===== src/rtl/pipe_pkg.sv =====
// Shared pipeline-control types: sequencer state encoding, register-zero constant
// and the per-stage enable/flush bundles (stage order PC, ID, EX, MEM, WB).
package pipe_pkg;

    typedef enum logic [1:0] {
        ST_RUN       = 2'd0,
        ST_DMEM_WAIT = 2'd1,
        ST_ERROR     = 2'd2
    } hz_state_e;

    localparam logic [4:0] REG_ZERO = 5'd0;

    typedef struct packed {
        logic pc;
        logic id;
        logic ex;
        logic mem;
        logic wb;
    } stage_we_t;

    typedef struct packed {
        logic id;
        logic ex;
        logic mem;
    } stage_flush_t;

    typedef struct packed {
        stage_we_t    we;
        stage_flush_t flush;
        logic         redirect;
    } seq_ctrl_t;

    localparam seq_ctrl_t CTRL_FREEZE = '0;

endpackage


===== src/rtl/load_use_detect.sv =====
// Combinational load-use hazard compare between the load in EX and the ID operands.
module load_use_detect
    import pipe_pkg::*;
(
    input  logic       ex_mem_read,
    input  logic [4:0] ex_reg_addr,
    input  logic [4:0] id_reg_s,
    input  logic [4:0] id_reg_t,
    input  logic       id_uses_t,
    output logic       hazard
);

    logic match_s;
    logic match_t;

    assign match_s = (ex_reg_addr == id_reg_s);
    assign match_t = id_uses_t && (ex_reg_addr == id_reg_t);

    // A load into r0 is architecturally a no-op, so it can never feed a consumer.
    assign hazard = ex_mem_read && (ex_reg_addr != REG_ZERO) && (match_s || match_t);

endmodule


===== src/rtl/hazard_ctrl.sv =====
// Central five-stage pipeline sequencer: stage enables, flushes, redirect and DMEM watchdog.
// Optional HAZARD_CTRL_PERF_EN adds live stall/flush performance counters.
module hazard_ctrl
    import pipe_pkg::*;
#(
    parameter int unsigned MEM_TIMEOUT = 255
) (
    input  logic        clk,
    input  logic        reset,
    input  logic [4:0]  id_reg_s,
    input  logic [4:0]  id_reg_t,
    input  logic        id_uses_t,
    input  logic        ex_mem_read,
    input  logic [4:0]  ex_reg_addr,
    input  logic        mem_branch_taken,
    input  logic        mem_jump,
    input  logic        dmem_req,
    input  logic        dmem_ack,
    input  logic        imem_ready,
    output logic        we_pc,
    output logic        we_id,
    output logic        we_ex,
    output logic        we_mem,
    output logic        we_wb,
    output logic        flush_id,
    output logic        flush_ex,
    output logic        flush_mem,
    output logic        pc_sel_redirect,
    output logic        timeout_err,
    output logic [31:0] stall_count,
    output logic [31:0] flush_count
);

    hz_state_e state;
    hz_state_e state_nxt;
    logic [15:0] wait_cnt;
    logic [15:0] wait_cnt_nxt;
    logic [16:0] wait_inc;
    logic        load_use;
    logic        redirect_req;
    logic        dmem_hold;
    seq_ctrl_t   ctrl;
    seq_ctrl_t   ctrl_out;

    load_use_detect u_load_use_detect (
        .ex_mem_read (ex_mem_read),
        .ex_reg_addr (ex_reg_addr),
        .id_reg_s    (id_reg_s),
        .id_reg_t    (id_reg_t),
        .id_uses_t   (id_uses_t),
        .hazard      (load_use)
    );

    assign redirect_req = mem_branch_taken | mem_jump;
    assign dmem_hold    = dmem_req & ~dmem_ack;
    assign wait_inc     = {1'b0, wait_cnt} + 17'd1;

    // Priority resolution for a cycle in which data memory is not holding the pipe.
    function automatic seq_ctrl_t resolve(input logic redir, input logic lu, input logic imem_rdy);
        seq_ctrl_t c;
        c = CTRL_FREEZE;
        if (redir) begin
            c.we       = '1;
            c.flush    = '1;
            c.redirect = 1'b1;
        end else if (lu) begin
            c.we.mem   = 1'b1;
            c.we.wb    = 1'b1;
            c.we.ex    = 1'b1;
            c.flush.ex = 1'b1;
        end else if (!imem_rdy) begin
            c.we       = '1;
            c.we.pc    = 1'b0;
            c.flush.id = 1'b1;
        end else begin
            c.we       = '1;
        end
        return c;
    endfunction

    always_comb begin
        ctrl         = CTRL_FREEZE;
        state_nxt    = state;
        wait_cnt_nxt = wait_cnt;
        case (state)
            ST_RUN: begin
                if (dmem_hold) begin
                    state_nxt    = ST_DMEM_WAIT;
                    wait_cnt_nxt = '0;
                end else begin
                    ctrl = resolve(redirect_req, load_use, imem_ready);
                end
            end
            ST_DMEM_WAIT: begin
                // An ack on the same cycle the limit is reached still completes the access.
                if (dmem_ack) begin
                    ctrl      = resolve(redirect_req, load_use, imem_ready);
                    state_nxt = ST_RUN;
                end else begin
                    wait_cnt_nxt = wait_inc[15:0];
                    if (wait_inc == 17'(MEM_TIMEOUT)) begin
                        state_nxt = ST_ERROR;
                    end
                end
            end
            ST_ERROR: begin
                state_nxt = ST_ERROR;
            end
            default: begin
                state_nxt = ST_RUN;
            end
        endcase
    end

    always_ff @(posedge clk or negedge reset) begin
        if (!reset) begin
            state    <= ST_RUN;
            wait_cnt <= '0;
        end else begin
            state    <= state_nxt;
            wait_cnt <= wait_cnt_nxt;
        end
    end

    // Outputs are forced low combinationally so they drop the moment reset asserts.
    assign ctrl_out = reset ? ctrl : CTRL_FREEZE;

    assign we_pc           = ctrl_out.we.pc;
    assign we_id           = ctrl_out.we.id;
    assign we_ex           = ctrl_out.we.ex;
    assign we_mem          = ctrl_out.we.mem;
    assign we_wb           = ctrl_out.we.wb;
    assign flush_id        = ctrl_out.flush.id;
    assign flush_ex        = ctrl_out.flush.ex;
    assign flush_mem       = ctrl_out.flush.mem;
    assign pc_sel_redirect = ctrl_out.redirect;
    assign timeout_err     = reset && (state == ST_ERROR);

`ifdef HAZARD_CTRL_PERF_EN
    logic [31:0] stall_cnt_q;
    logic [31:0] flush_cnt_q;

    always_ff @(posedge clk or negedge reset) begin
        if (!reset) begin
            stall_cnt_q <= '0;
            flush_cnt_q <= '0;
        end else begin
            if ((state != ST_ERROR) && !ctrl.we.pc) begin
                stall_cnt_q <= stall_cnt_q + 32'd1;
            end
            if (ctrl.redirect) begin
                flush_cnt_q <= flush_cnt_q + 32'd1;
            end
        end
    end

    assign stall_count = stall_cnt_q;
    assign flush_count = flush_cnt_q;
`else
    assign stall_count = '0;
    assign flush_count = '0;
`endif

endmodule


===== config.mk =====
export PLATFORM = asap7
export DESIGN_NAME = hazard_ctrl
export DESIGN_NICKNAME = d
export VERILOG_FILES = /design/src/rtl/pipe_pkg.sv /design/src/rtl/load_use_detect.sv /design/src/rtl/hazard_ctrl.sv
export SDC_FILE = /design/constraint.sdc
export NUM_CORES = 1
export LEC_CHECK = 0
export BUFFER_PORTS_ARGS = -buffer_cell BUFx2_ASAP7_75t_R
export CAP_MARGIN = 20
export CORE_ASPECT_RATIO = 0.5
export CORE_UTILIZATION = 41
export CORNER = TC
export DETAILED_ROUTE_END_ITERATION = 8
export PLACE_DENSITY = 0.73
export SYNTH_ARGS = -nofsm -noshare
export SYNTH_HDL_FRONTEND = slang
export SYNTH_HIERARCHICAL = 1
export SYNTH_MINIMUM_KEEP_SIZE = 0
export SYNTH_SLANG_ARGS = --single-unit

===== constraint.sdc =====
# times in ps, capacitances in fF
create_clock -name clk -period 700 [get_ports clk]
set_clock_uncertainty 20 [all_clocks]
set_input_delay 70 -clock clk [delete_from_list [all_inputs] [get_ports clk]]
set_output_delay 70 -clock clk [all_outputs]
set_load 1 [all_outputs]

==> results.py, run 1 <==
metrics = {
    "critical_path": {
        "r2r_end": "state[1]",
        "worstReg2RegStart": "wait_cnt[0]",
        "cp_cell_sequence": "OR5x1 -> OR3x1 -> OR4x1 -> AOI211x1 -> AO22x2",
        "path_max_fanout": 9,
        "cp_slowest_cell": "DFFASRHQNx1",
        "start_kind": "flip-flop",
        "timing_worst_setup_path_type": "flip-flop to flip-flop",
        "cp.arrival_ps": 386,
        "critPathCaptureType": "flip-flop",
        "r2r_cells": 5,
        "max_stage_delay_ps": 91,
        "crit_required_ps": 714,
        "reg2reg_slack_ps": 327,
    },
    "placed_design": {
        "place_area_um2": 25.4,
        "io_buffers": 33,
        "routabilityCongestion": 0.550,
        "hpwl_um": 386,
        "dpl_worst_slack_ps": 335,
        "dp_cells": 283,
    },
    "yosys": {
        "syn_inst": 209,
        "synthArstFlopShare": 1.00,
        "yosysSeqAreaShare": 0.281,
        "synth_area_um2": 24.3,
        "syn_area_per_cell_um2": 0.116,
        "ys_ff_latch": 18,
        "synth_cell_types": 33,
        "synthFlopType": "DFFASRHQNx1",
        "ys_warn_count": 33,
    },
    "power_and_ir_drop": {
        "leakage_nw": 15.9,
        "power_mw": 0.0760,
        "max-vdd-ir-drop_uv": 1150,
        "power_density_mw_per_mm2": 2950,
    },
    "floorplanning": {
        "ios": 98,
        "die_area_um2": 95.8,
        "die_width_um": 12.9,
        "start_util": 0.438,
        "coreArea_um2": 55.4,
        "die_h_um": 7.44,
        "rows": 19,
    },
    "global_route": {
        "grt_pass1_wl_um": 750,
        "overflow": 0,
        "grt_pass1_vias": 1698,
        "grt.total_usage": 0.0588,
        "grt_max_degree": 21,
    },
    "final_layout": {
        "design_area_um2": 25.7,
        "fin_nets": 274,
        "layout.cells.non_filler": 286,
        "area_delta_synth_final_pct": 6.07,
        "drive_above_1_share": 0.274,
        "antenna_cells": 0,
    },
    "drt": {
        "drc": 0,
        "vias": 1719,
        "totalWireLength_um": 469,
        "drtAntennaViolNets": 0,
        "firstDrtPassIters": 2,
        "initialDrtViolationCount": 14,
        "vias_per_cell": 6.01,
        "avgRoutedWirePerCell_um": 1.64,
    },
    "cts": {
        "hold_buffers": 0,
        "cts_sinks": 18,
        "cts_tree": "built",
        "ctsLongestPathBuffers": 2,
        "cts_root_buffer": "BUFx4",
        "post-cts-setup-buffers": 0,
        "cts_buffers": 3,
        "clk_latency_ps": 51,
        "htreeDepth": 1,
        "cts_resized": 0,
        "path_clk_slew_ps": 20,
    },
    "timing": {
        "fin_tns_setup_ps": 0,
        "period_share": 0.532,
        "fmax_mhz": 2680,
        "setup_violations": 0,
        "slew_headroom": 0.702,
        "finalHoldViolCount": 0,
        "rsz0062_at_grt": "no",
        "tightest_slew_ps": 95.3,
        "fin_crit_ps": 373,
        "final_max_slew_viol_count": 0,
        "setup_ws_ps": 327,
    },
    "run": {
        "maxCapViolations": 0,
    },
    "run_status": {
        "status": "finished, final reports clean",
    },
    "hold_path": {
        "hp-class": "input pin to asynchronous set/reset pin",
    },
}
[logic make-up (layout without fill, tap and decap cells)]
group	count (synthesis)	in the layout	synth area share
other	2	82	0.00361
flip-flops	18	18	0.281
XOR/XNOR	11	11	0.0751
AO/OA/AOI/OAI	41	41	0.191
buffers and inverters	91	50	0.266
AND/OR/NAND/NOR	46	46	0.183
[state kept, by name, summed over array words and instances (netlist names)]
signal	count
state	2
wait_cnt	16
[through the flow]
step           utilization  hold slack, ps
4_1_cts              0.464            8.15
3_5_place_dp         0.459            54.9
2_1_floorplan            -            28.8
5_1_grt              0.464            8.12
6_report             0.464            7.22
3_3_place_gp         0.459            53.2
[cell usage in the layout, fill, tap and decap left out, drive strengths merged, types with 2 or more instances in the layout]
cell type / count
TIELO: 64
BUF: 36
DFFASRHQN: 18
TIEHI: 18
INV: 14
OA21: 12
XNOR2: 11
OAI21: 10
OR3: 8
NAND2: 8
AO21: 7
AND3: 7
OR4: 5
AO32: 5
OR2: 5
OR5: 4
AND4: 4
AND2: 2
AOI21: 2
AO22: 2
[report_power, final]
part / leakage, nW / total (mW) / internal (mW) / switching (mW)
Clock: 0.358 / 0.0168 / 0.00781 / 0.00896
Sequential: 2.72 / 0.0334 / 0.0264 / 0.00700
Combinational: 12.8 / 0.0258 / 0.0124 / 0.0134
[layout make-up]
cell class | count | area [um^2]
repair buffers | 33 | 2.41
inverters | 14 | 0.612
flip-flops and latches | 18 | 6.82
clock buffers | 3 | 0.306
tie cells | 82 | 3.59
fillers | 275 | 29.7
multi-input cells | 98 | 10.9
well taps | 38 | 1.11
[critical path, delay by kind of cell (launching register included)]
family / cells / cell delay, ps
AO/OA/AOI/OAI: 2 / 50
flip-flops: 1 / 91
AND/OR/NAND/NOR: 3 / 191
[routing by layer]
| layer | GRT usage | wire length (um) | up-vias |
|---|---|---|---|
| M2 | 0.113 | 157 | 904 |
| M4 | 0.0565 | 95 | 24 |
| M1 | - | - | 630 |
| M5 | 0.0161 | 17 | 0 |
| M7 | 0 | 0 | - |
| M3 | 0.106 | 199 | 161 |
| M6 | 0 | 0 | 0 |
[worst max-delay path by stage]
stage,start,cells after the start,slack (ps),end
2_1_floorplan,wait_cnt[0],8,369,state[1]
3_3_place_gp,wait_cnt[0],5,340,state[1]
3_5_place_dp,wait_cnt[0],5,335,state[1]
4_1_cts,wait_cnt[0],5,331,state[1]
5_1_grt,wait_cnt[0],5,322,state[1]
6_report,wait_cnt[0],5,327,state[1]
[Yosys cell counts, types with 2 or more instances]
| cell | number | share of area |
|---|---|---|
| INVx1 | 14 | 0.025 |
| AND3x1 | 7 | 0.025 |
| OR3x1 | 8 | 0.029 |
| OR2x2 | 4 | 0.014 |
| DFFASRHQNx1 | 18 | 0.28 |
| NAND2x1 | 8 | 0.029 |
| AND4x2 | 2 | 0.0096 |
| OR4x1 | 5 | 0.021 |
| XNOR2x2 | 7 | 0.046 |
| BUFx2 | 73 | 0.22 |
| AO21x1 | 7 | 0.025 |
| BUFx6f | 3 | 0.018 |
| OA21x2 | 12 | 0.050 |
| AO32x1 | 5 | 0.024 |
| AOI21x1 | 2 | 0.0096 |
| OAI21x1 | 10 | 0.048 |
| AND4x1 | 2 | 0.0084 |
| OR5x1 | 3 | 0.014 |
| AND2x2 | 2 | 0.0072 |
| XNOR2x1 | 4 | 0.029 |
Note: power is estimated with default switching activity, not from simulation.
==> inputs of run 2 (changes only) <==
clock period = 390 ps   (was 700 ps; I/O delays follow)
==> run 2 against run 1 <==
Effect of this change: combinational power grew 100%; core utilization grew 1.1 points; worst hold slack improved by 4.1 ps; final cell count increased by 2.1%; total power up 96%; via count fell by 1.7%; final area is 2.3% higher; critical path depth is the same; register-to-register slack worse by 270 ps; sequential share of layout area decreased by 0.59 points; highest routed layer unchanged.
==> results.py, run 2 (same netlist as run 1, synthesis figures left out) <==
metrics = {
    "final_layout": {
        "regArea_um2": 6.82,
        "area_delta_synth_final_pct": 8.47,
        "largest_register_ffs": 16,
        "antenna_cells": 0,
        "top_regs": "wait_cnt (16), state (2)",
        "multi_input_area_um2": 10.9,
        "top_register": "wait_cnt",
        "drive_above_1_share": 0.291,
        "layout.cells.non_filler": 292,
        "layout_commonest_cell": "TIELOx1",
        "fin_nets": 279,
        "final_cell_mix": "TIELOx1, BUFx2, DFFASRHQNx1, TIEHIx1, INVx1",
        "nFillCells": 271,
    },
    "critical_path": {
        "start_kind": "flip-flop",
        "critPathCaptureType": "flip-flop",
        "path_max_fanout": 9,
        "cp.arrival_ps": 351,
        "crit_required_ps": 405,
        "timing_worst_setup_path_type": "flip-flop to flip-flop",
    },
    "timing": {
        "period_share": 0.861,
        "slew_headroom": 0.689,
        "tightest_slew_ps": 99.7,
        "fmax_mhz": 2980,
        "fin_tns_setup_ps": 0,
        "final_max_slew_viol_count": 0,
        "rsz0062_at_grt": "no",
        "setup_violations": 0,
        "finalHoldViolCount": 0,
        "fin_crit_ps": 336,
    },
    "global_route": {
        "grt_max_degree": 19,
        "grt_pass1_wl_um": 753,
        "grt.total_usage": 0.0596,
        "grt_pass1_vias": 1655,
        "overflow": 0,
    },
    "drt": {
        "initialDrtViolationCount": 21,
        "firstDrtPassIters": 2,
        "vias_per_cell": 5.78,
        "avgRoutedWirePerCell_um": 1.67,
        "totalWireLength_um": 487,
        "drc": 0,
        "vias": 1689,
        "drtAntennaViolNets": 0,
    },
    "floorplanning": {
        "die_area_um2": 95.8,
        "coreArea_um2": 55.4,
        "die_width_um": 12.9,
        "start_util": 0.438,
        "ios": 98,
        "rows": 19,
        "die_h_um": 7.44,
    },
    "power_and_ir_drop": {
        "power_mw": 0.149,
        "max-vdd-ir-drop_uv": 1940,
        "leakage_nw": 16.7,
        "power_density_mw_per_mm2": 5660,
    },
    "placed_design": {
        "io_buffers": 33,
        "routabilityCongestion": 0.551,
        "dp_cells": 286,
        "hpwl_um": 388,
    },
    "cts": {
        "cts_buffers": 3,
        "ctsLongestPathBuffers": 2,
        "cts_tree": "built",
        "cts_root_buffer": "BUFx4",
        "cts_sinks": 18,
        "path_clk_slew_ps": 21,
        "clk_latency_ps": 51,
        "htreeDepth": 1,
    },
    "run": {
        "maxCapViolations": 0,
    },
    "run_status": {
        "status": "finished, final reports clean",
    },
    "hold_path": {
        "hp-class": "input pin to asynchronous set/reset pin",
    },
}
==> run 2: cell types whose count changed in the layout (fill, tap and decap cells not counted), sizes merged <==
cell | previous run | this run
BUF | 36 | 42
==> run 2: per-stage QoR <==
stage | hold slack (ps) | instance area [um^2] | util | setup WS [ps]
3_3_place_gp | 34.4 | 25.7 | 0.464 | 64.9
2_1_floorplan | -2.16 | 27.8 | - | 59.0
4_1_cts | 10.5 | 26.3 | 0.475 | 56.9
3_5_place_dp | 34.3 | 25.7 | 0.464 | 60.3
6_report | 11.3 | 26.3 | 0.475 | 54.1
5_1_grt | 12.4 | 26.3 | 0.475 | 46.9
==> run 2: per-layer routing <==
| layer | global-route usage | up-vias | wire length [um] |
|---|---|---|---|
| M1 | - | 640 | - |
| M2 | 0.117 | 870 | 160 |
| M3 | 0.106 | 153 | 209 |
| M4 | 0.0528 | 26 | 96 |
| M5 | 0.0204 | 0 | 20 |
| M6 | 0 | 0 | 0 |
| M7 | 0 | - | 0 |
==> run 2: where the power goes <==
| group | total, mW | leakage [nW] | internal [mW] | switching, mW |
|---|---|---|---|---|
| sequential | 0.0564 | 2.72 | 0.0473 | 0.00913 |
| clock | 0.0402 | 0.597 | 0.0225 | 0.0177 |
| combinational | 0.0523 | 13.4 | 0.0243 | 0.0280 |
| total | 0.149 | 16.7 | 0.0941 | 0.0548 |
==> run 2: path summary, 6_finish.rpt <==
kind	start	to	slack [ps]	depth (start not counted)
max	wait_cnt[4]	state[1]	54	5
min	reset	wait_cnt[10]	11	3
max reg2reg	wait_cnt[4]	state[1]	54	5
min reg2reg	wait_cnt[6]	wait_cnt[6]	55	2
max in group asynchronous	reset	state[1]	316	3
min in group clk	dmem_ack	state[0]	32	3
==> run 2: timing repair <==
action,in CTS,in global routing
setup buffers,0,0
hold endpoints to repair,18,0
gates resized for setup,0,0
hold buffers,2,0
==> run 2: worst max-delay path, stage by stage (launching register included) <==
cell         delay, ps
DFFASRHQNx1         75
OR5x1               79
OR5x1               74
NOR3x1              23
OA21x2              25
AO22x2              21
==> run 2: area by class of cell <==
type | count | area share
inverters | 14 | 0.0233
multi-input cells | 98 | 0.414
tie cells | 82 | 0.136
well taps | 38 | 0.0421
clock buffers | 4 | 0.0183
flip-flops and latches | 18 | 0.259
repair buffers | 38 | 0.107
==> inputs of run 3 (changes only) <==
BUFFER_PORTS_ARGS = default   (was -buffer_cell BUFx2_ASAP7_75t_R)
DONT_BUFFER_PORTS = 1   (was default)
PLACE_DENSITY = default   (was 0.73)
SLEW_MARGIN = 10   (was default)
==> run 3 against run 2 <==
Effect of this change: count of clock-buffer cells in the layout unchanged; sequential share of layout area up 2.5 points; register-to-register slack about the same; first-iteration DRC count up 9.5%; highest routed layer unchanged; setup slack better by 1.4 ps; worst hold slack worse by 6.8 ps; combinational power down 15%; largest cell class unchanged; via count down 9.0%; core utilization down 4.2 points.
==> results.py, run 3 (same netlist as run 1, synthesis figures left out) <==
metrics = {
    "final_layout": {
        "antenna_cells": 0,
        "largest_register_ffs": 16,
        "layout_commonest_cell": "TIELOx1",
        "multi_input_area_um2": 10.9,
        "top_regs": "wait_cnt (16), state (2)",
        "utilization": 0.433,
        "top_register": "wait_cnt",
        "final_cell_mix": "TIELOx1, DFFASRHQNx1, TIEHIx1",
        "drive_above_1_share": 0.189,
        "fin_nets": 247,
        "area_delta_synth_final_pct": -1.14,
        "nFillCells": 283,
        "layout.cells.non_filler": 260,
        "regArea_um2": 6.82,
    },
    "power_and_ir_drop": {
        "max-vdd-ir-drop_uv": 2200,
        "power_density_mw_per_mm2": 5860,
        "leakage_nw": 14.4,
    },
    "drt": {
        "avgRoutedWirePerCell_um": 1.71,
        "initialDrtViolationCount": 23,
        "totalWireLength_um": 444,
        "vias": 1537,
        "wl_m4_um": 105,
        "drtAntennaViolNets": 0,
        "vias_per_cell": 5.91,
        "wl_m3_um": 186,
        "drc": 0,
        "wl_m2_um": 138,
        "firstDrtPassIters": 2,
    },
    "run": {
        "maxCapViolations": 0,
    },
    "placed_design": {
        "hpwl_um": 360,
        "dp_cells": 253,
        "routabilityCongestion": 0.560,
        "io_buffers": 0,
    },
    "floorplanning": {
        "rows": 19,
        "die_area_um2": 95.8,
        "start_util": 0.438,
        "die_h_um": 7.44,
        "ios": 98,
        "coreArea_um2": 55.4,
        "die_width_um": 12.9,
    },
    "critical_path": {
        "cp_cell_sequence": "OR5x1 -> OR3x1 -> OR4x1 -> AOI211x1 -> AO22x2",
        "timing_worst_setup_path_type": "flip-flop to flip-flop",
        "cp_slowest_cell": "OR5x1",
        "path_max_fanout": 9,
        "cp.arrival_ps": 349,
        "crit_required_ps": 405,
        "max_stage_delay_ps": 79,
        "start_kind": "flip-flop",
        "critPathCaptureType": "flip-flop",
    },
    "run_status": {
        "status": "finished, final reports clean",
    },
    "timing": {
        "hold_ws_ps": 4.52,
        "fin_tns_setup_ps": 0,
        "finalHoldViolCount": 0,
        "setup_violations": 0,
        "period_share": 0.858,
        "rsz0062_at_grt": "no",
        "tightest_slew_ps": 95.3,
        "slew_headroom": 0.702,
        "fmax_mhz": 2990,
        "final_max_slew_viol_count": 0,
        "fin_crit_ps": 334,
    },
    "cts": {
        "clk_latency_ps": 51,
        "cts_root_buffer": "BUFx4",
        "path_clk_slew_ps": 21,
        "cts_buffers": 3,
        "post-cts-setup-buffers": 0,
        "cts_resized": 0,
        "cts_sinks": 18,
        "ctsLongestPathBuffers": 2,
        "cts_tree": "built",
        "htreeDepth": 1,
    },
    "global_route": {
        "overflow": 0,
        "grt_max_degree": 19,
        "grt_pass1_wl_um": 703,
        "grt.total_usage": 0.0548,
        "grt_pass1_vias": 1557,
    },
    "hold_path": {
        "hp-class": "input pin to asynchronous set/reset pin",
    },
}
==> run 3: power by group <==
group          switching, mW  internal (mW)
Combinational         0.0245         0.0199
Clock                 0.0174         0.0225
Sequential           0.00897         0.0473
==> run 3: path summary, 6_finish.rpt <==
check,startpoint,end,slack (ps),cells past startpoint
max reg2reg,wait_cnt[4],state[1],56,5
min reg2reg,wait_cnt[6],wait_cnt[6],53,2
min,reset,wait_cnt[3],5,3
min in group clk,dmem_ack,state[0],5,2
max,wait_cnt[4],state[1],56,5
max in group asynchronous,reset,wait_cnt[8],324,3
==> run 3: worst max-delay path, delay by kind of cell (launching register included) <==
kind / cells / cell delay (ps)
compound gates: 2 / 52
simple gates: 3 / 170
flops: 1 / 74
==> run 3: routing by layer <==
metal / part of all wire / track usage
M7: 0 / 0
M6: 0 / 0
M5: 0.032 / 0.0143
M4: 0.24 / 0.0520
M3: 0.42 / 0.100
M2: 0.31 / 0.105
==> run 3: per-stage QoR <==
step                      worst slack (ps)  instance area (um^2)  total power [mW]
final                                 55.5                  24.0             0.141
after global routing                  45.9                  24.0             0.147
after CTS                             56.4                  24.0             0.141
after detailed placement              61.3                  23.3            0.0996
after global placement                64.2                  23.3            0.0993
after floorplan                       59.0                  27.8             0.109
==> run 3: area by class of cell <==
| class | instances | area share |
|---|---|---|
| timing repair buffer | 6 | 0.0201 |
| clock buffer | 4 | 0.0201 |
| sequential | 18 | 0.284 |
| tap | 38 | 0.0462 |
| inverter | 14 | 0.0255 |
| multi-input combinational | 98 | 0.454 |
| tie | 82 | 0.150 |
==> run 3: repair_timing <==
| item | in CTS | in global routing |
|---|---|---|
| hold endpoints to repair | 18 | 0 |
| endpoints found under the setup margin | 0 | 0 |
| hold buffers | 3 | 0 |
